Note: the PDK is modified. The flow below ran on IHP SG13G2 with a modified .lib file, in which the cells' delays, pin capacitances and power were randomly rescaled. The results are therefore not those of the original IHP SG13G2. The other PDK files (.lef, .gds, wire RC) are unchanged.

--- src/rtl/fluid_pkg.sv ---
// Shared constants and the frame-writer state type for the fluid simulation datapath.
package fluid_pkg;

  localparam int DENSITY_IN_W = 10;
  localparam int PIX_W        = 8;
  localparam int LANES        = 9;
  localparam int LANE_CNT_W   = $clog2(LANES);

  typedef enum logic [1:0] {
    IDLE,
    FILL,
    WRITE,
    DONE
  } density_writer_state_t;

endpackage

--- src/rtl/density_packer.sv ---
// Packs nine accepted density samples into byte lanes of one 72-bit BRAM word.
// DENSITY_WRITER_CLAMP_EN selects saturating byte conversion instead of truncation.
module density_packer
  import fluid_pkg::*;
(
  input  logic                          clk,
  input  logic                          rst,
  input  logic                          clear,
  input  logic                          accept,
  input  logic [DENSITY_IN_W-1:0]       sample,
  output logic [LANES-1:0][PIX_W-1:0]   lanes,
  output logic                          full
);

  logic [LANE_CNT_W-1:0] lane_cnt;
  logic [PIX_W-1:0]      pix;

`ifdef DENSITY_WRITER_CLAMP_EN
  // Any bit above the byte range means the sample exceeds 255 and saturates.
  assign pix = (|sample[DENSITY_IN_W-1:PIX_W]) ? '1 : sample[PIX_W-1:0];
`else
  logic unused_high;
  assign unused_high = ^sample[DENSITY_IN_W-1:PIX_W];
  assign pix         = sample[PIX_W-1:0];
`endif

  assign full = accept && (lane_cnt == LANE_CNT_W'(LANES - 1));

  // NOTE: clocked state is updated with non-blocking assignments so every
  // register samples the pre-edge values, independent of statement order.
  always_ff @(posedge clk) begin
    if (rst) begin
      lane_cnt <= '0;
      // NOTE: the lane registers are reset because wdata_out must read zero
      // after reset; a plain storage array would normally be left unreset.
      lanes    <= '0;
    end else if (clear) begin
      lane_cnt <= '0;
    end else if (accept) begin
      lane_cnt <= full ? '0 : lane_cnt + 1'b1;
      for (int k = 0; k < LANES; k++) begin
        if (lane_cnt == LANE_CNT_W'(k)) lanes[k] <= pix;
      end
    end
  end

endmodule

--- src/rtl/density_writer.sv ---
// Streams density samples into 72-bit frame BRAM words, one word per nine samples.
// Build option: DENSITY_WRITER_CLAMP_EN (saturating byte conversion, see density_packer).
module density_writer
  import fluid_pkg::*;
#(
  parameter  int BRAM_DEPTH = 31570,
  localparam int BRAM_SIZE  = $clog2(BRAM_DEPTH)
) (
  input  logic                        pixel_clk_in,
  input  logic                        rst_in,
  input  logic                        sof_in,
  input  logic [DENSITY_IN_W-1:0]     density_in,
  input  logic                        valid_in,
  output logic                        ready_out,
  output logic [BRAM_SIZE-1:0]        addr_out,
  output logic [LANES-1:0][PIX_W-1:0] wdata_out,
  output logic                        we_out,
  output logic                        frame_done_out
);

  localparam logic [BRAM_SIZE-1:0] LAST_ADDR = BRAM_SIZE'(BRAM_DEPTH - 1);

  density_writer_state_t state, state_next;
  logic [BRAM_SIZE-1:0]  addr_next;
  logic                  accept;
  logic                  full;

  assign ready_out      = (state == FILL);
  assign we_out         = (state == WRITE);
  assign frame_done_out = (state == DONE);

  // A new frame start discards whatever sample is offered alongside it.
  assign accept = valid_in && ready_out && !sof_in;

  density_packer u_packer (
    .clk    (pixel_clk_in),
    .rst    (rst_in),
    .clear  (sof_in),
    .accept (accept),
    .sample (density_in),
    .lanes  (wdata_out),
    .full   (full)
  );

  always_comb begin
    // NOTE: defaults first so every path assigns both signals; a missing
    // assignment on some path would infer a latch.
    state_next = state;
    addr_next  = addr_out;
    case (state)
      IDLE: begin
        if (sof_in) begin
          state_next = FILL;
          addr_next  = '0;
        end
      end
      FILL: begin
        if (sof_in) begin
          addr_next = '0;
        end else if (full) begin
          state_next = WRITE;
        end
      end
      WRITE: begin
        if (sof_in) begin
          state_next = FILL;
          addr_next  = '0;
        end else if (addr_out == LAST_ADDR) begin
          state_next = DONE;
        end else begin
          state_next = FILL;
          addr_next  = addr_out + 1'b1;
        end
      end
      DONE: begin
        state_next = sof_in ? FILL : IDLE;
        addr_next  = '0;
      end
      default: begin
        state_next = IDLE;
        addr_next  = '0;
      end
    endcase
  end

  always_ff @(posedge pixel_clk_in) begin
    if (rst_in) begin
      state    <= IDLE;
      addr_out <= '0;
    end else begin
      state    <= state_next;
      addr_out <= addr_next;
    end
  end

endmodule

--- config.mk ---
export PLATFORM = ihp-sg13g2
export DESIGN_NAME = density_writer
export DESIGN_NICKNAME = d
export VERILOG_FILES = /design/src/rtl/fluid_pkg.sv /design/src/rtl/density_packer.sv /design/src/rtl/density_writer.sv
export SDC_FILE = /design/constraint.sdc
export NUM_CORES = 1
export LEC_CHECK = 0
export ABC_CLOCK_PERIOD_IN_PS = 1320
export BUFFER_PORTS_ARGS = -buffer_cell sg13g2_buf_2
export CELL_PAD_IN_SITES_DETAIL_PLACEMENT = 0
export CELL_PAD_IN_SITES_GLOBAL_PLACEMENT = 2
export CORE_MARGIN = 20
export CORE_UTILIZATION = 30
export CTS_BUF_LIST = sg13g2_buf_8
export CTS_CLUSTER_DIAMETER = 150
export DETAILED_ROUTE_END_ITERATION = 8
export GPL_ROUTABILITY_DRIVEN = 0
export HOLD_SLACK_MARGIN = 0.15
export LIB_FILES = /design/modified/sg13g2_stdcell_typ_1p20V_25C.lib
export PLACE_DENSITY_LB_ADDON = 0.3
export SLEW_MARGIN = 20
export SYNTH_ARGS = -nofsm -noshare
export SYNTH_HDL_FRONTEND = slang
export SYNTH_HIERARCHICAL = 1
export SYNTH_SLANG_ARGS = --single-unit
export TNS_END_PERCENT = 50
--- constraint.sdc ---
create_clock -name pixel_clk_in -period 1.32 [get_ports pixel_clk_in]
set_input_delay 0.396 -clock pixel_clk_in [delete_from_list [all_inputs] [get_ports pixel_clk_in]]
set_output_delay 0.396 -clock pixel_clk_in [all_outputs]
set_load 0.05 [all_outputs]
--- ihp-sg13g2_excerpts/config.mk ---
# Some lines of ihp-sg13g2/config.mk
# A value set with ?= is a default, which the design's own settings replace.
export DONT_USE_CELLS += \
sg13g2_lgcp_1 \
sg13g2_sighold \
sg13g2_slgcp_1 \
sg13g2_dfrbp_2
export CORE_MARGIN ?= 17.5
export PLACE_DENSITY ?= 0.65
export MIN_ROUTING_LAYER    ?= Metal2
export MAX_ROUTING_LAYER    ?= Metal5
--- ihp-sg13g2_excerpts/tech.lef ---
# Some lines of ihp-sg13g2/lef/sg13g2_tech.lef
LAYER Metal2
  TYPE ROUTING ;
  DIRECTION VERTICAL ;
  PITCH 0.48 ;
  WIDTH 0.20 ;
END Metal2
LAYER Metal3
  TYPE ROUTING ;
  DIRECTION HORIZONTAL ;
  PITCH 0.42 ;
  WIDTH 0.20 ;
END Metal3
LAYER Metal4
  TYPE ROUTING ;
  DIRECTION VERTICAL ;
  PITCH 0.48 ;
  WIDTH 0.20 ;
END Metal4
LAYER Metal5
  TYPE ROUTING ;
  DIRECTION HORIZONTAL ;
  PITCH 0.42 ;
  WIDTH 0.20 ;
END Metal5
# Some lines of ihp-sg13g2/lef/sg13g2_stdcell.lef
SITE CoreSite
  CLASS CORE ;
  SIZE 0.48 BY 3.78 ;
END CoreSite
--- ihp-sg13g2_excerpts/setRC.tcl ---
# Some lines of ihp-sg13g2/setRC.tcl
# kohm/um and pF/um, for estimates until the routed wires are extracted.
set_layer_rc -layer Metal2 -resistance 2.53519E-03 -capacitance 1.69121E-04
set_layer_rc -layer Metal3 -resistance 1.54329E-03 -capacitance 1.82832E-04
set_layer_rc -layer Metal4 -resistance 6.31424E-04 -capacitance 1.66454E-04
set_layer_rc -layer Metal5 -resistance 6.84051E-04 -capacitance 8.57431E-05
set_wire_rc -signal -resistance 2.07259E-03 -capacitance 1.73072E-04
set_wire_rc -clock -resistance 2.48603E-03 -capacitance 1.44812E-04
--- ihp-sg13g2_excerpts/modified/cells.lib ---
/* modified .lib (not the original values) */
/* Excerpt of the modified library that the flow read. It holds, for a selection of cell families,
   the type with the most instances after synthesis (run 1). Some cells of the worst setup path
   after layout (run 1) are included. Delay tables are given for some arcs of that path, cut to the
   rows and columns near its slews and loads. Where several tables fit an arc's edges, the slowest
   sets its delay; tables that set no delay on this path are left out. The other tables are samples,
   cut to their first index points. Everything else is left out. */
/* /design/modified/sg13g2_stdcell_typ_1p20V_25C.lib (modified) */
library (sg13g2_stdcell_typ_1p20V_25C) {
  delay_model : table_lookup;
  capacitive_load_unit (1,pf);
  leakage_power_unit : "1pW";
  time_unit : "1ns";
  voltage_unit : "1V";
  nom_voltage : 1.2;
  power_lut_template (POWER_7x7ds1) {
    variable_1 : input_transition_time;
    variable_2 : total_output_net_capacitance;
  }
  lu_table_template (TIMING_DELAY_7x7ds1) {
    variable_1 : input_net_transition;
    variable_2 : total_output_net_capacitance;
  }
  power_lut_template (passive_POWER_7x1ds1) {
    variable_1 : input_transition_time;
  }
  cell (sg13g2_a21oi_1) {
    area : 9.072;
    cell_leakage_power : 101.885;
    pin (Y) {
      direction : "output";
      function : "!((A1*A2)+B1)";
      max_capacitance : 0.3;
      timing () {
        related_pin : "A1";
        timing_sense : negative_unate;
        timing_type : combinational;
        cell_rise (TIMING_DELAY_7x7ds1) {
          index_1 ("0.0186, 0.0966");
          index_2 ("0.001, 0.0234, 0.039");
          values ( \
            "0.027677, 0.105435, 0.158554", \
            "0.0428622, 0.124586, 0.177955" \
          );
        }
      }
    }
    pin (A1) {
      direction : "input";
      capacitance : 0.00289336;
    }
    pin (A2) {
      direction : "input";
      capacitance : 0.00292751;
    }
    pin (B1) {
      direction : "input";
      capacitance : 0.00276316;
    }
  }
  cell (sg13g2_and2_1) {
    area : 9.072;
    cell_leakage_power : 68.805;
    pin (X) {
      direction : "output";
      function : "(A*B)";
      max_capacitance : 0.3;
      timing () {
        related_pin : "A";
        timing_sense : positive_unate;
        timing_type : combinational;
        cell_rise (TIMING_DELAY_7x7ds1) {
          index_1 ("0.0186, 0.0966");
          index_2 ("0.001, 0.0234");
          values ( \
            "0.0510491, 0.104013", \
            "0.0758351, 0.129549" \
          );
        }
      }
    }
    pin (A) {
      direction : "input";
      capacitance : 0.00274596;
    }
    pin (B) {
      direction : "input";
      capacitance : 0.00273901;
    }
  }
  cell (sg13g2_buf_1) {
    area : 7.2576;
    pin (X) {
      direction : "output";
      function : "A";
      max_capacitance : 0.3;
      timing () {
        related_pin : "A";
        timing_sense : positive_unate;
        timing_type : combinational;
        cell_rise (TIMING_DELAY_7x7ds1) {
          index_1 ("0.0966, 0.174, 0.3294");
          index_2 ("0.0234, 0.039");
          values ( \
            "0.114906, 0.148514", \
            "0.1315, 0.165044", \
            "0.156082, 0.189563" \
          );
        }
      }
    }
    pin (A) {
      direction : "input";
      capacitance : 0.00219549;
    }
  }
  cell (sg13g2_buf_4) {
    area : 14.5152;
    cell_leakage_power : 141.689;
    pin (X) {
      direction : "output";
      function : "A";
      max_capacitance : 1.2;
    }
    pin (A) {
      direction : "input";
      capacitance : 0.00359109;
    }
  }
  cell (sg13g2_dfrbpq_1) {
    area : 48.9888;
    cell_leakage_power : 342.046;
    pin (Q) {
      direction : "output";
      function : "IQ";
      max_capacitance : 0.3;
      timing () {
        related_pin : "CLK";
        timing_sense : non_unate;
        timing_type : rising_edge;
        cell_fall (TIMING_DELAY_7x7ds1) {
          index_1 ("0.0186, 0.0966");
          index_2 ("0.001, 0.0234, 0.039");
          values ( \
            "0.171256, 0.232121, 0.270541", \
            "0.213002, 0.274007, 0.312579" \
          );
        }
      }
    }
    pin (CLK) {
      direction : "input";
      capacitance : 0.00227114;
      internal_power () {
        rise_power (passive_POWER_7x1ds1) {
          index_1 ("0.0186, 0.0966");
          values ( \
            "0.00972118, 0.00938124" \
          );
        }
      }
    }
    pin (D) {
      direction : "input";
      capacitance : 0.00116409;
    }
    pin (RESET_B) {
      direction : "input";
      capacitance : 0.00417106;
    }
    ff (IQ,IQN) {
      clear : "RESET_B'";
      clocked_on : "CLK";
      next_state : "D";
    }
  }
  cell (sg13g2_inv_1) {
    area : 5.4432;
    cell_leakage_power : 52.9227;
    pin (Y) {
      direction : "output";
      function : "!(A)";
      max_capacitance : 0.3;
      timing () {
        related_pin : "A";
        timing_sense : negative_unate;
        timing_type : combinational;
        cell_rise (TIMING_DELAY_7x7ds1) {
          index_1 ("0.0186, 0.0966, 0.174");
          index_2 ("0.001, 0.0234");
          values ( \
            "0.0230325, 0.0950845", \
            "0.0446134, 0.142664", \
            "0.0553944, 0.180354" \
          );
        }
      }
    }
    pin (A) {
      direction : "input";
      capacitance : 0.00237998;
    }
  }
  cell (sg13g2_mux2_1) {
    area : 18.144;
    cell_leakage_power : 152.73;
    pin (X) {
      direction : "output";
      function : "(!S*A0)+(S*A1)";
      max_capacitance : 0.3;
      timing () {
        related_pin : "S";
        timing_sense : negative_unate;
        timing_type : combinational;
        when : "(A0 * !A1)";
        cell_rise (TIMING_DELAY_7x7ds1) {
          index_1 ("0.0186, 0.0966, 0.174");
          index_2 ("0.001, 0.0234, 0.039");
          values ( \
            "0.0901384, 0.144147, 0.17822", \
            "0.116113, 0.170203, 0.204287", \
            "0.132267, 0.186337, 0.220359" \
          );
        }
      }
      internal_power () {
        related_pin : "S";
        rise_power (POWER_7x7ds1) {
          index_1 ("0.0186, 0.0966, 0.174");
          index_2 ("0.001, 0.0234, 0.039");
          values ( \
            "0.0112552, 0.0117271, 0.0117612", \
            "0.0111419, 0.0115899, 0.0116624", \
            "0.0111032, 0.0114635, 0.0115398" \
          );
        }
      }
    }
    pin (A0) {
      direction : "input";
      capacitance : 0.00247469;
    }
    pin (A1) {
      direction : "input";
      capacitance : 0.0025673;
    }
    pin (S) {
      direction : "input";
      capacitance : 0.00449478;
    }
  }
  cell (sg13g2_nand2_1) {
    area : 7.2576;
    pin (Y) {
      direction : "output";
      function : "!(A*B)";
      max_capacitance : 0.3;
      timing () {
        related_pin : "B";
        timing_sense : negative_unate;
        timing_type : combinational;
        cell_fall (TIMING_DELAY_7x7ds1) {
          index_1 ("0.0966, 0.174, 0.3294");
          index_2 ("0.001, 0.0234");
          values ( \
            "0.04298, 0.118843", \
            "0.0532593, 0.141378", \
            "0.0664798, 0.178262" \
          );
        }
      }
    }
    pin (A) {
      direction : "input";
      capacitance : 0.00216445;
    }
    pin (B) {
      direction : "input";
      capacitance : 0.00223359;
    }
  }
  cell (sg13g2_nand3_1) {
    area : 9.072;
    cell_leakage_power : 54.9264;
    pin (Y) {
      direction : "output";
      function : "!(A*B*C)";
      max_capacitance : 0.3;
    }
    pin (A) {
      direction : "input";
      capacitance : 0.00215983;
    }
    pin (B) {
      direction : "input";
      capacitance : 0.00225712;
    }
    pin (C) {
      direction : "input";
      capacitance : 0.00223438;
    }
  }
  cell (sg13g2_nor2b_1) {
    area : 9.072;
    cell_leakage_power : 80.76;
    pin (Y) {
      direction : "output";
      function : "!(A+!B_N)";
      max_capacitance : 0.3;
      internal_power () {
        related_pin : "B_N";
        rise_power (POWER_7x7ds1) {
          index_1 ("0.0186, 0.0966");
          index_2 ("0.001, 0.0234, 0.039");
          values ( \
            "0.00694169, 0.00720779, 0.00718879", \
            "0.00678318, 0.00712379, 0.00727283" \
          );
        }
      }
    }
    pin (A) {
      direction : "input";
      capacitance : 0.00301118;
    }
    pin (B_N) {
      direction : "input";
      capacitance : 0.00233391;
    }
  }
  cell (sg13g2_nor3_1) {
    area : 9.072;
    pin (Y) {
      direction : "output";
      function : "!(A+B+C)";
      max_capacitance : 0.3;
      timing () {
        related_pin : "C";
        timing_sense : negative_unate;
        timing_type : combinational;
        cell_rise (TIMING_DELAY_7x7ds1) {
          index_1 ("0.0186, 0.0966");
          index_2 ("0.001, 0.0234");
          values ( \
            "0.0467245, 0.217518", \
            "0.0679388, 0.242522" \
          );
        }
      }
    }
    pin (A) {
      direction : "input";
      capacitance : 0.00310131;
    }
    pin (B) {
      direction : "input";
      capacitance : 0.00311293;
    }
    pin (C) {
      direction : "input";
      capacitance : 0.00298572;
    }
  }
  cell (sg13g2_o21ai_1) {
    area : 9.072;
    cell_leakage_power : 103.845;
    pin (Y) {
      direction : "output";
      function : "!((A1+A2)*B1)";
      max_capacitance : 0.3;
      timing () {
        related_pin : "A1";
        timing_sense : negative_unate;
        timing_type : combinational;
        cell_rise (TIMING_DELAY_7x7ds1) {
          index_1 ("0.0186, 0.0966");
          index_2 ("0.001, 0.0234, 0.039");
          values ( \
            "0.0675099, 0.225863, 0.334294", \
            "0.0963018, 0.258592, 0.367309" \
          );
        }
      }
    }
    pin (A1) {
      direction : "input";
      capacitance : 0.00340527;
    }
    pin (A2) {
      direction : "input";
      capacitance : 0.00337401;
    }
    pin (B1) {
      direction : "input";
      capacitance : 0.00324173;
    }
  }
  cell (sg13g2_or2_1) {
    area : 9.072;
    cell_leakage_power : 49.4048;
    pin (X) {
      direction : "output";
      function : "(A+B)";
      max_capacitance : 0.3;
      timing () {
        related_pin : "A";
        timing_sense : positive_unate;
        timing_type : combinational;
        cell_rise (TIMING_DELAY_7x7ds1) {
          index_1 ("0.0186, 0.0966, 0.174");
          index_2 ("0.001, 0.0234, 0.039");
          values ( \
            "0.0434024, 0.0942026, 0.127646", \
            "0.0720184, 0.123222, 0.156706", \
            "0.0904727, 0.142345, 0.175798" \
          );
        }
      }
    }
    pin (A) {
      direction : "input";
      capacitance : 0.00259219;
    }
    pin (B) {
      direction : "input";
      capacitance : 0.00241198;
    }
  }
  cell (sg13g2_tiehi) {
    area : 7.2576;
    cell_leakage_power : 26.1297;
    pin (L_HI) {
      direction : "output";
      function : "1";
    }
  }
  cell (sg13g2_xor2_1) {
    area : 14.5152;
    cell_leakage_power : 109.042;
    pin (X) {
      direction : "output";
      function : "(A^B)";
      max_capacitance : 0.3;
      timing () {
        related_pin : "A";
        timing_sense : non_unate;
        timing_type : combinational;
        cell_rise (TIMING_DELAY_7x7ds1) {
          index_1 ("0.0186, 0.0966");
          index_2 ("0.001, 0.0234, 0.039");
          values ( \
            "0.0422829, 0.13728, 0.202344", \
            "0.0628845, 0.161112, 0.226387" \
          );
        }
      }
    }
    pin (A) {
      direction : "input";
      capacitance : 0.00471112;
    }
    pin (B) {
      direction : "input";
      capacitance : 0.0042112;
    }
  }
}
(results with the modified .lib)
---- After elaboration in Yosys (flattened, before gate mapping) ----
Cells that the tools add are included.
storage, ports and cells
  output and inout port bits .............. 90
  logic and storage cells ................. 63
  bits of input ports ..................... 14
  register bits after elaboration ......... 93
operators by class
  mux-type cells .......................... 12
  bitwise gates (word level) .............. 1
  add/sub/neg operators ................... 2
  reduce and logical (&&, ||, !) cells .... 19
  equality and inequality tests ........... 17
operators with widths
  cell                                                              count
  15-bit 2-to-1 mux                                                 3
  15-bit one-hot mux with 3 select lines                            1
  3-bit AND reduction                                               10
  4-bit by 3-bit == test with 1-bit output (second input constant)  4
  15-bit by 1-bit adder with 15-bit output (second input constant)  1
  15-bit == test (second input constant)                            1
  2-bit 2-to-1 mux                                                  5
  4-bit by 2-bit == test with 1-bit output (second input constant)  2
  2-bit one-hot mux with 4 select lines                             1
  4-bit by 1-bit adder with 4-bit output (second input constant)    1
  2-bit == test (second input constant)                             2
  4-bit by 1-bit == test with 1-bit output (second input constant)  1
  4-bit == test (second input constant)                             1
  4-bit zero test                                                   1
  4-bit 2-to-1 mux                                                  1
  2-bit by 1-bit != test with 1-bit output (second input constant)  2
  2-bit != test (second input constant)                             2
  2-bit OR reduction                                                2
  1-bit logical AND                                                 3
  3-bit != test (second input constant)                             1
  2-bit by 1-bit == test with 1-bit output (second input constant)  1
  2-bit zero test                                                   1
  2-bit AND reduction                                               1
  1-bit zero test                                                   1
  2 further kinds                                                   2

---- Depth between registers and ports, before layout ----
Gate-level depths: netlist (run 1).
  depth after elaboration ................. 7
  gate-level depth with buffers ........... 8
  mapped depth without buffers ............ 8

---- Modules after synthesis ----
The synthesis (run 1) kept the hierarchy.
by module, submodules not included
  module          cells an instance  times used  area an instance (µm²)  seq. area each (µm²)
  density_packer  283                1           6352.2                  3723.1
  density_writer  126                1           1808.9                  832.8

---- Worst setup path before layout (run 1) ----
Ideal clock, no wire load.
  path type ............................... input to register
  start ................................... input port valid_in
  end ..................................... register u_packer/lanes[24] (netlist name)
  library setup time ...................... 0.128 ns
  stages on the path ...................... 6
  buffers on the path ..................... 1
  setup slack ............................. 0.122 ns
  required time ........................... 1.192 ns
  data arrival time ....................... 1.070 ns
  cell sequence ........................... inv_1 nor3_1 nor2b_2 nand4_1 buf_4 mux2_1
between the ends
  word-level cells in the longest chain between the ends .. 3
ends and longest elaborated chain
  element                               line                  source
  start, declared                       density_writer.sv:13  input logic valid_in,
  1-bit logical AND (2 in a row)        density_writer.sv:33  assign accept = valid_in && ready_out && !sof_in;
  via accept                            density_writer.sv:25  logic accept;
  3-bit AND reduction (no source line)  n/a
  end signal, assigned by index         density_packer.sv:42  if (lane_cnt == LANE_CNT_W'(k)) lanes[k] <= pix;
  end, declared                         density_packer.sv:11  output logic [LANES-1:0][PIX_W-1:0] lanes,
The timed path passes the listed nets, and every way through them passes these cells.
A chain may end at the register's enable or synchronous reset.

---- Worst setup path in the final report (run 1) ----
  start ................................... register state[1]
  end ..................................... register u_packer/lanes[71] (netlist name)
between the ends
  word-level cells in the longest chain between the ends .. 4
ends and longest elaborated chain
  element                                   line                  source
  start, declared                           density_writer.sv:23  density_writer_state_t state, state_next;
  start signal, assigned                    density_writer.sv:91  state <= state_next;
  2-bit by 1-bit == test with 1-bit output  density_writer.sv:28  assign ready_out = (state == FILL);
  1-bit logical AND (2 in a row)            density_writer.sv:33
  via accept                                density_writer.sv:25
  3-bit AND reduction (no source line)      n/a
The timed path passes the listed nets, and every way through them passes these cells.

---- Use of the excerpt's cells after synthesis (run 1) ----
instances and area
  cell                           count  total area (µm²)
  dfrbpq_1                       93     4556.0
  nor2b_1                        81     734.8
  mux2_1                         72     1306.4
  nand3_1                        19     172.4
  o21ai_1                        14     127.0
  nand2_1                        14     101.6
  buf_4                          13     188.7
  inv_1                          11     59.9
  a21oi_1                        10     90.7
  nor3_1                         7      63.5
  buf_1                          7      50.8
  and2_1                         3      27.2
  xor2_1                         2      29.0
  or2_1                          2      18.1
  tiehi                          2      14.5
  types not in the excerpt (17)  59     620.4
  total                          409    8161.1

---- Worst setup path after layout (run 1), arc by arc ----
Extracted parasitics: loads include the wires, and delays are computed at the effective capacitance, not at the whole load.
launch
  path type ............................... register to register
  clock arrival at the launching flip-flop .. 0.1667 ns
arc by arc
  cell      pins      transitions   input wire delay (ns)  slew at the input (ns)  load capacitance (pF)  arc delay (ns)
  dfrbpq_1  CLK to Q  rise to fall  0.0000                 0.0218                  0.0149                 0.2106
  inv_1     A to Y    fall to rise  0.0002                 0.0596                  0.0206                 0.1092
  nand2_1   B to Y    rise to fall  0.0001                 0.1076                  0.0096                 0.0741
  nor3_1    C to Y    fall to rise  0.0000                 0.0519                  0.0125                 0.1445
  buf_1     A to X    rise to rise  0.0003                 0.1610                  0.0263                 0.1348
  nand4_1   B to Y    rise to fall  0.0001                 0.0876                  0.0108                 0.1253
  buf_1     A to X    fall to fall  0.0001                 0.1120                  0.0373                 0.1362
  mux2_1    S to X    fall to rise  0.0007                 0.0933                  0.0022                 0.1179
end of the path
  data arrival time ....................... 1.2207 ns
  required time ........................... 1.3603 ns
  setup slack ............................. 0.1396 ns

(results with the modified .lib)
==> results of run 1 <==
metal layers:
layer   vias to the layer above  track usage [%]  part of all wire (%)
Metal3                       25             10.2                    50
Metal1                     1829                -                     -
Metal4                        0                0                  0.49
Metal5                        -                0                     0
Metal2                     1500             12.8                    50
through the flow:
stage / util (%) / area (sq um) / worst slack, ps / std cells / total power [W]
after floorplan: - / 8820 / 122 / 500 / 0.00351
after global placement: 37.6 / 9840 / 14.8 / 620 / 0.00359
after detailed placement: 37.6 / 9840 / 38.4 / 620 / 0.00359
after CTS: 39.2 / 10300 / 127 / 640 / 0.00577
after global routing: 39.2 / 10300 / 11.0 / 640 / 0.00589
final: 39.2 / 10300 / 140 / 640 / 0.00571
cell families (layout without fill, tap and decap cells):
| family | after synthesis | count (layout) | synth area share (%) |
|---|---|---|---|
| flip-flops | 93 | 93 | 55.8 |
| XOR/XNOR | 2 | 2 | 0.356 |
| multiplexers | 72 | 72 | 16.0 |
| other | 2 | 93 | 0.178 |
| AND/OR/NAND/NOR | 172 | 172 | 19.4 |
| AO/OA/AOI/OAI | 31 | 31 | 3.73 |
| buffers and inverters | 37 | 177 | 4.49 |
synth_stat cells, drive strengths merged:
cell type	n
a21o	4
a21oi	10
a221oi	1
a22oi	2
and2	4
buf	25
dfrbpq	93
inv	12
mux2	72
nand2	15
nand2b	2
nand3	19
nand3b	2
nand4	9
nor2	19
nor2b	89
nor3	8
nor4	3
o21ai	14
or2	2
tiehi	2
xor2	2
critical path, cell delays in order (launching register included):
cell and delay (ps):
dfrbpq_1 210, inv_1 110, nand2_1 70, nor3_1 140, buf_1 130, nand4_1 130
buf_1 140, mux2_1 120
path summary, 6_finish.rpt:
check / endpoint / depth (start not counted) / slack, ps
max: u_packer/lanes[71] / 7 / 140
min: addr_out[11] / 2 / 310
max reg2reg: u_packer/lanes[71] / 7 / 140
min reg2reg: addr_out[11] / 2 / 310
power breakdown:
part / internal, W / switching [W] / total (W)
clock network: 0.00150 / 0.000648 / 0.00214
logic: 0.0000771 / 0.000115 / 0.000192
registers: 0.00337 / 0.00000246 / 0.00337
registers in the layout, indices dropped and copies added, names as in the netlist:
name and count:
u_packer/lanes 72, addr_out 15, u_packer/lane_cnt 4, state 2
area by class of cell:
| class | count | area [sq um] | share of cell area (%) |
|---|---|---|---|
| clock inverters | 3 | 16.3 | 0.159 |
| multi-input cells | 277 | 3220 | 31.4 |
| inverters | 12 | 67.1 | 0.655 |
| clock buffers | 17 | 401 | 3.91 |
| repair buffers | 145 | 1320 | 12.8 |
| flip-flops and latches | 93 | 4560 | 44.4 |
| tie cells | 93 | 675 | 6.58 |
cells in the final DEF, fill, tap and decap left out, types with 4 or more instances in the layout:
| cell | count |
|---|---|
| nor3_1 | 7 |
| nor2_1 | 18 |
| buf_8 | 17 |
| o21ai_1 | 14 |
| tiehi | 93 |
| mux2_1 | 72 |
| buf_1 | 24 |
| a21oi_1 | 10 |
| dfrbpq_1 | 93 |
| nor2b_1 | 81 |
| nor2b_2 | 8 |
| inv_1 | 14 |
| buf_2 | 113 |
| nand3_1 | 19 |
| nand4_1 | 9 |
| nand2_1 | 14 |
| buf_4 | 8 |
| a21o_1 | 4 |
==> summary.md, run 1 <==
| Metric | Value |
|---|---|
| Outcome | `complete, but fails checks` |
| Failing checks | `fanout limit` |
| Seq cells post-synth | `93` |
| H-Tree Depth | `4` |
| GRT Total Usage | `5.69%` |
| Worst Tran Pin Value | `254 ps` |
| TAP cells | `0` |
| Vias in the first global route | `3694` |
| Dominant cell type by area after synthesis | `dfrbpq_1` |
| CP Class | `flop to flop` |
| HP Start | `addr_out[11]` |
| Clock skew | `5.99 ps` |
| Netlist cell types | `32` |
| Synthesized cell area | `8160 sq um` |
| VDD IR max | `9.65 mV` |
| Top post-synthesis cells by area | `dfrbpq_1 (56%), mux2_1 (16%), nor2b_1 (9.0%)` |
| Post-Route WL | `17300 um` |
| Fillers | `1654` |
| Initial antenna violation count | `0` |
| Hold_ws | `312 ps` |
| Slew Limit Fails | `0` |
| Top-area cell type share of the netlist area | `55.8%` |
| Slew margin rel. | `89.9%` |
| TritonCTS buffer count | `17` |
| Layout cell share with drive strength beyond 1 | `23.8%` |
| # setup viols final | `0` |
| Final #Nets | `653` |
| CP required | `1360 ps` |
| Reg clk slew, reported paths | `20 ps` |
| Grt ovf | `0` |
| Yosys warns | `4` |
| Final HPWL DP | `13500 um` |
| Largest net degree at the start of global routing | `17` |
| Worst Setup End Kind | `flop` |
| Metal4 WL post-DR | `84 um` |
| Hold Path Class | `flop to flop` |
| Static leakage | `483 nW` |
| Max-cap violation count | `0` |
| Setup tns final | `0 ps` |
| FF-to-FF Start | `state[1]` |
| CTS sink cnt | `93` |
| DIE HEIGHT | `205 um` |
| Pwr dens | `557 nW/um^2` |
| Num rows | `42` |
| Crit path launch | `state[1]` |
| Metal3 wire len | `8590 um` |
| Die extent in x | `205 um` |
| Fin crit period | `1180 ps` |
| # Post-CTS Setup Buffers | `0` |
| Worst skew pair latency | `170 ps` |
| Area grow syn2layout | `25.7%` |
| Metal2 Routed Length | `8640 um` |
| Post-cts resize count | `0` |
| Worst Path Arrival | `1220 ps` |
| Hold buffers post-CTS | `0` |
| Initial Utilization | `31.2%` |
| DR pass1 iterations | `4` |
| Core Area | `26100 sq um` |
| Avg Vias per Cell | `5.24` |
| Critical Path Start Type | `flop` |
| Final Cycle Share | `89.4%` |
| Global-route wire length before repair | `26300 um` |
| DRC viols | `0` |
| Post-Syn Area per Cell | `20.0 sq um` |
| Die ar. | `42000 sq um` |
| Hold Fails Final Rpt | `0` |
| Diodes inserted | `0` |
| Clk buf depth | `2` |
| Port-buffer cells | `101` |
| Root Driver | `buf_8` |
| Seq/Total Area, Yosys | `55.8%` |
| Routed via count | `3354` |
| Critical-path maximum fanout | `8` |
| DRT antenna net count | `0` |
| CTS tree | `done` |
| Cell count after synthesis | `409` |
| I/O pins | `104` |
| Max-fanout violation count | `1` |
| Avg WL per Cell | `27.1 um` |
| Max Fclk | `847 MHz` |
| Detailed Route Iter0 Violations | `135` |
| RSZ-0062 raised after global routing | `no` |
(Power assumes the default switching activity.)
==> inputs of run 2 (changes only) <==
--- a/config.mk
+++ b/config.mk
@@ -5,7 +5,7 @@
 export SDC_FILE = /design/constraint.sdc
 export NUM_CORES = 1
 export LEC_CHECK = 0
-export ABC_CLOCK_PERIOD_IN_PS = 1320
+export ABC_CLOCK_PERIOD_IN_PS = 1500
 export BUFFER_PORTS_ARGS = -buffer_cell sg13g2_buf_2
 export CELL_PAD_IN_SITES_DETAIL_PLACEMENT = 0
 export CELL_PAD_IN_SITES_GLOBAL_PLACEMENT = 2
@@ -18,6 +18,7 @@
 export HOLD_SLACK_MARGIN = 0.15
 export LIB_FILES = /design/modified/sg13g2_stdcell_typ_1p20V_25C.lib
 export PLACE_DENSITY_LB_ADDON = 0.3
+export REMOVE_ABC_BUFFERS = 1
 export SLEW_MARGIN = 20
 export SYNTH_ARGS = -nofsm -noshare
 export SYNTH_HDL_FRONTEND = slang
==> constraint.sdc (replaced) <==
create_clock -name pixel_clk_in -period 1.5 [get_ports pixel_clk_in]
set_input_delay 0.45 -clock pixel_clk_in [delete_from_list [all_inputs] [get_ports pixel_clk_in]]
set_output_delay 0.45 -clock pixel_clk_in [all_outputs]
set_load 0.05 [all_outputs]
(results with the modified .lib)
==> summary.md, run 2 (synthesis results as in run 1) <==
| Metric | Value |
|---|---|
| Outcome | `complete, but fails checks` |
| Failing checks | `fanout limit` |
| HP Start | `addr_out[12]` |
| Clock skew | `2.47 ps (-3.52 ps)` |
| Pwr dens | `494 nW/um^2 (-11%)` |
| Setup tns final | `0 ps (unchanged)` |
| Worst skew pair latency | `170 ps (about the same)` |
| Hold buffers post-CTS | `0 (unchanged)` |
| Total power | `0.00502 W (-12%)` |
| Core Util, Final | `38.9% (-0.36 points)` |
| Post-cts resize count | `0 (unchanged)` |
| TritonCTS buffer count | `17 (unchanged)` |
| Most flops, register | `u_packer/lanes` |
| Core Area | `26100 sq um (unchanged)` |
| Global-route wire length before repair | `25600 um (-2.6%)` |
| Area grow syn2layout | `24.5%` |
| Final HPWL DP | `13200 um (-2.8%)` |
| Reg clk slew, reported paths | `20 ps (about the same)` |
| VDD IR max | `8.23 mV (-15%)` |
| Routed via count | `3311 (-1.3%)` |
| Hold Path Class | `flop to flop` |
| CTS sink cnt | `93 (unchanged)` |
| R2r worst-path depth | `7 (unchanged)` |
| Slew margin rel. | `88.5% (-1.4 points)` |
| Post-route cell area | `10200 sq um (-0.92%)` |
| Crit path launch | `state[1]` |
| Worst Path Arrival | `750 ps (-470 ps)` |
| Cell Area, Placed | `9740 sq um (-0.96%)` |
| Vias in the first global route | `3575 (-3.2%)` |
| Avg Vias per Cell | `5.23 (-0.19%)` |
| Max Fclk | `831 MHz` |
| Max FFs per register | `72 (unchanged)` |
| Worst Setup End Kind | `primary output` |
| # setup viols final | `0 (unchanged)` |
| # Post-CTS Setup Buffers | `0 (unchanged)` |
| Static leakage | `486 nW (+0.57%)` |
| Diodes inserted | `0 (unchanged)` |
| Root Driver | `buf_8` |
| GRT Total Usage | `5.52% (-0.17 points)` |
| Num rows | `42 (unchanged)` |
| Final Cycle Share | `80.2%` |
| Port-buffer cells | `101 (unchanged)` |
| Critical Path Start Type | `flop` |
| Layout cell share with drive strength beyond 1 | `22.7% (-1.0 points)` |
| FF-to-FF Start | `state[1]` |
| Placed insts | `613 (-1.1%)` |
| Worst Tran Pin Value | `289 ps (+35.6 ps)` |
| Initial Utilization | `31.2% (unchanged)` |
| TAP cells | `0 (unchanged)` |
| Die ar. | `42000 sq um (unchanged)` |
| Grt ovf | `0 (unchanged)` |
| DRC viols | `0 (unchanged)` |
| Critical-path maximum fanout | `5 (-3)` |
| Largest net degree at the start of global routing | `17 (unchanged)` |
| I/O pins | `104 (unchanged)` |
| Final #Nets | `646 (-1.1%)` |
| CP required | `1050 ps (-310 ps)` |
| RSZ-0062 raised after global routing | `no` |
| Max-fanout violation count | `1 (unchanged)` |
| Most frequent cells in the layout | `buf_2 (112), dfrbpq_1 (93), tiehi (93)` |
| H-Tree Depth | `4 (unchanged)` |
| Finished Layout Cells | `633 (-1.1%)` |
| DRT antenna net count | `0 (unchanged)` |
| Max-cap violation count | `0 (unchanged)` |
| CTS tree | `done` |
| DR pass1 iterations | `4 (unchanged)` |
| Fin crit period | `1200 ps` |
| Hold Fails Final Rpt | `0 (unchanged)` |
| Clk buf depth | `2 (unchanged)` |
| Post-Route WL | `17000 um (-1.7%)` |
| Die extent in x | `205 um (unchanged)` |
| DIE HEIGHT | `205 um (unchanged)` |
| Largest registers | `u_packer/lanes x72, addr_out x15, u_packer/lane_cnt x4` |
| Slew Limit Fails | `0 (unchanged)` |
| CP Class | `flop to primary output` |
| Initial antenna violation count | `0 (unchanged)` |
| Commonest non-fill, non-tap cell in the layout | `buf_2` |
| Hold Path Depth | `2 (unchanged)` |
| Avg WL per Cell | `26.9 um (-0.58%)` |
| Detailed Route Iter0 Violations | `105 (-22%)` |
==> run 2: cell types whose count changed in the layout (fill, tap and decap cells not counted) <==
cell,before,now
buf_4,8,0
buf_1,24,25
buf_2,113,112
buf_8,17,18
==> run 2: final timing paths <==
check / end / slack (ps)
max reg2reg: u_packer/lanes[24] / 310
min reg2reg: addr_out[12] / 330
max: ready_out / 300
min: addr_out[12] / 330
==> run 2: power breakdown <==
part | internal [W] | switching [W] | total [W]
registers | 0.00297 | 0.00000200 | 0.00297
logic | 0.0000644 | 0.0000973 | 0.000162
clock network | 0.00132 | 0.000573 | 0.00189
total | 0.00435 | 0.000672 | 0.00502
==> run 2: area by class of cell <==
cell class	instances	area (sq um)
Fill cell	1658	16000
Timing Repair Buffer	138	1220
Tie cell	93	675
Inverter	12	67.1
Clock inverter	3	16.3
Sequential cell	93	4560
Clock buffer	17	401
Multi-Input combinational cell	277	3220
==> run 2: worst max-delay path, stage by stage, from the launching register on <==
cell and delay [ps]:
dfrbpq_1 210, inv_1 110, nand2_1 80, inv_1 60
buf_2 120
==> run 2: metal layers <==
| layer | vias up | GRT usage, % | share of wire (%) | wire, um |
|---|---|---|---|---|
| Metal1 | 1816 | - | - | - |
| Metal2 | 1479 | 13.3 | 54 | 9170 |
| Metal3 | 16 | 9.20 | 46 | 7780 |
| Metal4 | 0 | 0 | 0.49 | 84 |
| Metal5 | - | 0 | 0 | 0 |
==> run 2: stage by stage <==
stage / hold WS [ps] / setup WS [ps]
finish: 331 / 297
global route: 342 / 191
CTS: 331 / 267
detailed placement: 323 / 157
global placement: 310 / 179
floorplan: 319 / 86.9
==> inputs of run 3 (changes only) <==
--- a/config.mk
+++ b/config.mk
@@ -5,7 +5,8 @@
 export SDC_FILE = /design/constraint.sdc
 export NUM_CORES = 1
 export LEC_CHECK = 0
-export ABC_CLOCK_PERIOD_IN_PS = 1500
+export ABC_AREA = 1
+export ABC_CLOCK_PERIOD_IN_PS = 1100
 export BUFFER_PORTS_ARGS = -buffer_cell sg13g2_buf_2
 export CELL_PAD_IN_SITES_DETAIL_PLACEMENT = 0
 export CELL_PAD_IN_SITES_GLOBAL_PLACEMENT = 2
==> constraint.sdc (replaced) <==
create_clock -name pixel_clk_in -period 1.1 [get_ports pixel_clk_in]
set_input_delay 0.33 -clock pixel_clk_in [delete_from_list [all_inputs] [get_ports pixel_clk_in]]
set_output_delay 0.33 -clock pixel_clk_in [all_outputs]
set_load 0.05 [all_outputs]
(results with the modified .lib)
==> summary.md, run 3 <==
| Metric | Value |
|---|---|
| Initial antenna violation count | `0 (unchanged)` |
| Most frequent cells in the layout | `buf_2 (114), nand2_1 (100), dfrbpq_1 (93), tiehi (93), nand3_1 (87)` |
| RSZ-0062 raised after global routing | `no` |
| CP required | `770 ps (-280 ps)` |
| Worst Tran Pin Value | `179 ps (-110 ps)` |
| Clk buf depth | `2 (unchanged)` |
| Cell count after synthesis | `495 (+21%)` |
| Root Driver | `buf_8` |
| Max FFs per register | `72 (unchanged)` |
| Top delay family on crit path | `flip-flops` |
| Vias in the first global route | `4279 (+20%)` |
| TAP cells | `0 (unchanged)` |
| Avg WL per Cell | `25.8 um (-4.1%)` |
| Commonest non-fill, non-tap cell in the layout | `buf_2` |
| Clock skew | `3.43 ps (+0.958 ps)` |
| Area grow syn2layout | `30.1%` |
| Num rows | `42 (unchanged)` |
| TritonCTS buffer count | `17 (unchanged)` |
| # setup viols final | `0 (unchanged)` |
| Routed via count | `4026 (+22%)` |
| Main combinational cell family by area after synthesis | `simple AND/OR/NAND/NOR gates` |
| Worst Path Arrival | `680 ps (-70 ps)` |
| Pwr dens | `656 nW/um^2 (+33%)` |
| GRT Total Usage | `6.24% (+0.72 points)` |
| Avg Vias per Cell | `5.35 (+2.4%)` |
| Seq cells post-synth | `93 (unchanged)` |
| Reg clk slew, reported paths | `20 ps (about the same)` |
| Slowest stage delay, CP | `220 ps (about the same)` |
| Worst Setup End Kind | `primary output` |
| CTS sink cnt | `93 (unchanged)` |
| Post-Route WL | `19400 um (+14%)` |
| Most flops, register | `u_packer/lanes` |
| I/O pins | `104 (unchanged)` |
| Port-buffer cells | `101 (unchanged)` |
| VDD IR max | `10.9 mV (+32%)` |
| DRT antenna net count | `0 (unchanged)` |
| Final Cycle Share | `91.6%` |
| Die ar. | `41700 sq um (-0.77%)` |
| Hold Fails Final Rpt | `0 (unchanged)` |
| Critical Path Start Type | `flop` |
| Die extent in x | `204 um (-0.39%)` |
| Post-synthesis compound-gate area fraction | `11.5% (+7.8 points)` |
| R2r setup slk | `90 ps (-220 ps)` |
| Hold buffers post-CTS | `0 (unchanged)` |
| Cell Area, Placed | `10100 sq um (+3.5%)` |
| Simple-Gate Fraction of Synth Area | `26.0% (+6.6 points)` |
| Slew Limit Fails | `0 (unchanged)` |
| Outcome | `complete, but fails checks` |
| Cell Chain, Critical Path | `inv_1, nor2_2, buf_2` |
| Post-synth top cells | `nand2_1 (100), dfrbpq_1 (93), nand3_1 (87)` |
| DR pass1 iterations | `4 (unchanged)` |
| Synthesized cell area | `8080 sq um (-0.96%)` |
| Max-fanout violation count | `1 (unchanged)` |
| Netlist cell types | `28 (-13%)` |
| Largest registers | `u_packer/lanes x72, addr_out x15, u_packer/lane_cnt x4` |
| Worst path slowest cell | `dfrbpq_1` |
| Detailed Route Iter0 Violations | `188 (+79%)` |
| Most frequent cell after synthesis | `nand2_1` |
| Final #Nets | `765 (+18%)` |
| Max Fclk | `993 MHz` |
| Layout cell share with drive strength beyond 1 | `23.5% (+0.79 points)` |
| Dominant cell type by area after synthesis | `dfrbpq_1` |
| Fin crit period | `1010 ps` |
| Initial Utilization | `31.1% (-0.12 points)` |
| Hold Path Class | `flop to flop` |
| Core Util, Final | `40.5% (+1.6 points)` |
| H-Tree Depth | `4 (unchanged)` |
| DIE HEIGHT | `204 um (-0.39%)` |
| Seq/Total Area, Yosys | `56.4% (+0.54 points)` |
| Yosys warns | `4 (unchanged)` |
| Top-area cell type share of the netlist area | `56.4% (+0.54 points)` |
| Post-route cell area | `10500 sq um (+3.5%)` |
| CP Class | `flop to primary output` |
| Top post-synthesis cells by area | `dfrbpq_1 (56%), nand3_1 (9.8%), a21oi_1 (9.5%)` |
| Core Area | `26000 sq um (-0.58%)` |
| Static leakage | `467 nW (-3.9%)` |
| Post-synthesis mux area share | `0% (-16 points)` |
| Max-cap violation count | `0 (unchanged)` |
| Post-synthesis xor/xnor area fraction | `0.180% (-0.18 points)` |
| DRC viols | `0 (unchanged)` |
| Global-route wire length before repair | `29200 um (+14%)` |
| Diodes inserted | `0 (unchanged)` |
| Ys flop type | `dfrbpq_1` |
| Grt ovf | `0 (unchanged)` |
| Final HPWL DP | `15200 um (+15%)` |
| Fillers | `1685 (+1.6%)` |
| Post-Syn Area per Cell | `16.3 sq um (-18%)` |
| Critical-path maximum fanout | `4 (-1)` |
| WP buf/inv | `2 (-1)` |
| Worst skew pair latency | `170 ps (about the same)` |
| Largest net degree at the start of global routing | `17 (unchanged)` |
| Slew margin rel. | `92.8% (+4.4 points)` |
| CTS tree | `done` |
| Failing checks | `fanout limit` |
-- run 3: worst register-to-register path, delay by kind of cell (launching register included) --
family,cells,stage delay [ps]
compound gates,1,60
buf+inv,2,120
flops,1,220
simple gates,5,470
-- run 3: area by class of cell --
type	count	area [sq um]	share of cell area (%)
Inverter	26	158	1.50
Multi-Input combinational cell	344	3050	29.0
Clock buffer	17	401	3.81
Tie cell	93	675	6.42
Clock inverter	3	16.3	0.155
Timing Repair Buffer	176	1670	15.8
Sequential cell	93	4560	43.3
-- run 3: repair_timing --
item	in CTS	in global routing
setup buffers	0	2
gates resized for setup	0	1
endpoints found under the setup margin	0	3
-- run 3: final timing paths --
path                           start                  to  cells past startpoint
setup / recovery            state[0]           ready_out                      3
hold / removal    u_packer/lanes[58]  u_packer/lanes[58]                      2
setup reg to reg            state[1]  u_packer/lanes[33]                      8
hold reg to reg   u_packer/lanes[58]  u_packer/lanes[58]                      2
-- run 3: where the power goes --
group	internal [W]	total (W)	switching (W)
Combinational	0.000102	0.000269	0.000167
Sequential	0.00405	0.00406	0.00000699
Clock	0.00180	0.00257	0.000779
Total	0.00595	0.00690	0.000952
-- run 3: kinds of logic after synthesis --
group                  Yosys count
AO/OA/AOI/OAI                   97
XOR/XNOR                         1
buffers and inverters           56
flip-flops                      93
other                            2
AND/OR/NAND/NOR                246
-- run 3: per-stage QoR --
step / instances / setup slack, ps / TNS, ps / hold WS, ps / total power (W)
2_1_floorplan: 556 / 19.8 / 0 / 317 / 0.00418
3_3_place_gp: 730 / -12.2 / -75.9 / 270 / 0.00435
3_5_place_dp: 730 / -20.5 / -408 / 272 / 0.00435
4_1_cts: 750 / 10.0 / 0 / 281 / 0.00696
5_1_grt: 752 / 4.90 / 0 / 288 / 0.00711
6_report: 752 / 92.5 / 0 / 278 / 0.00690
-- run 3: routing by layer --
metal	global-route usage, %	routed length (um)	vias to the layer above
Metal2	15.0	9980	1788
Metal3	10.5	8860	52
Metal4	0	549	0
Metal1	-	-	2186
Metal5	0	0	-
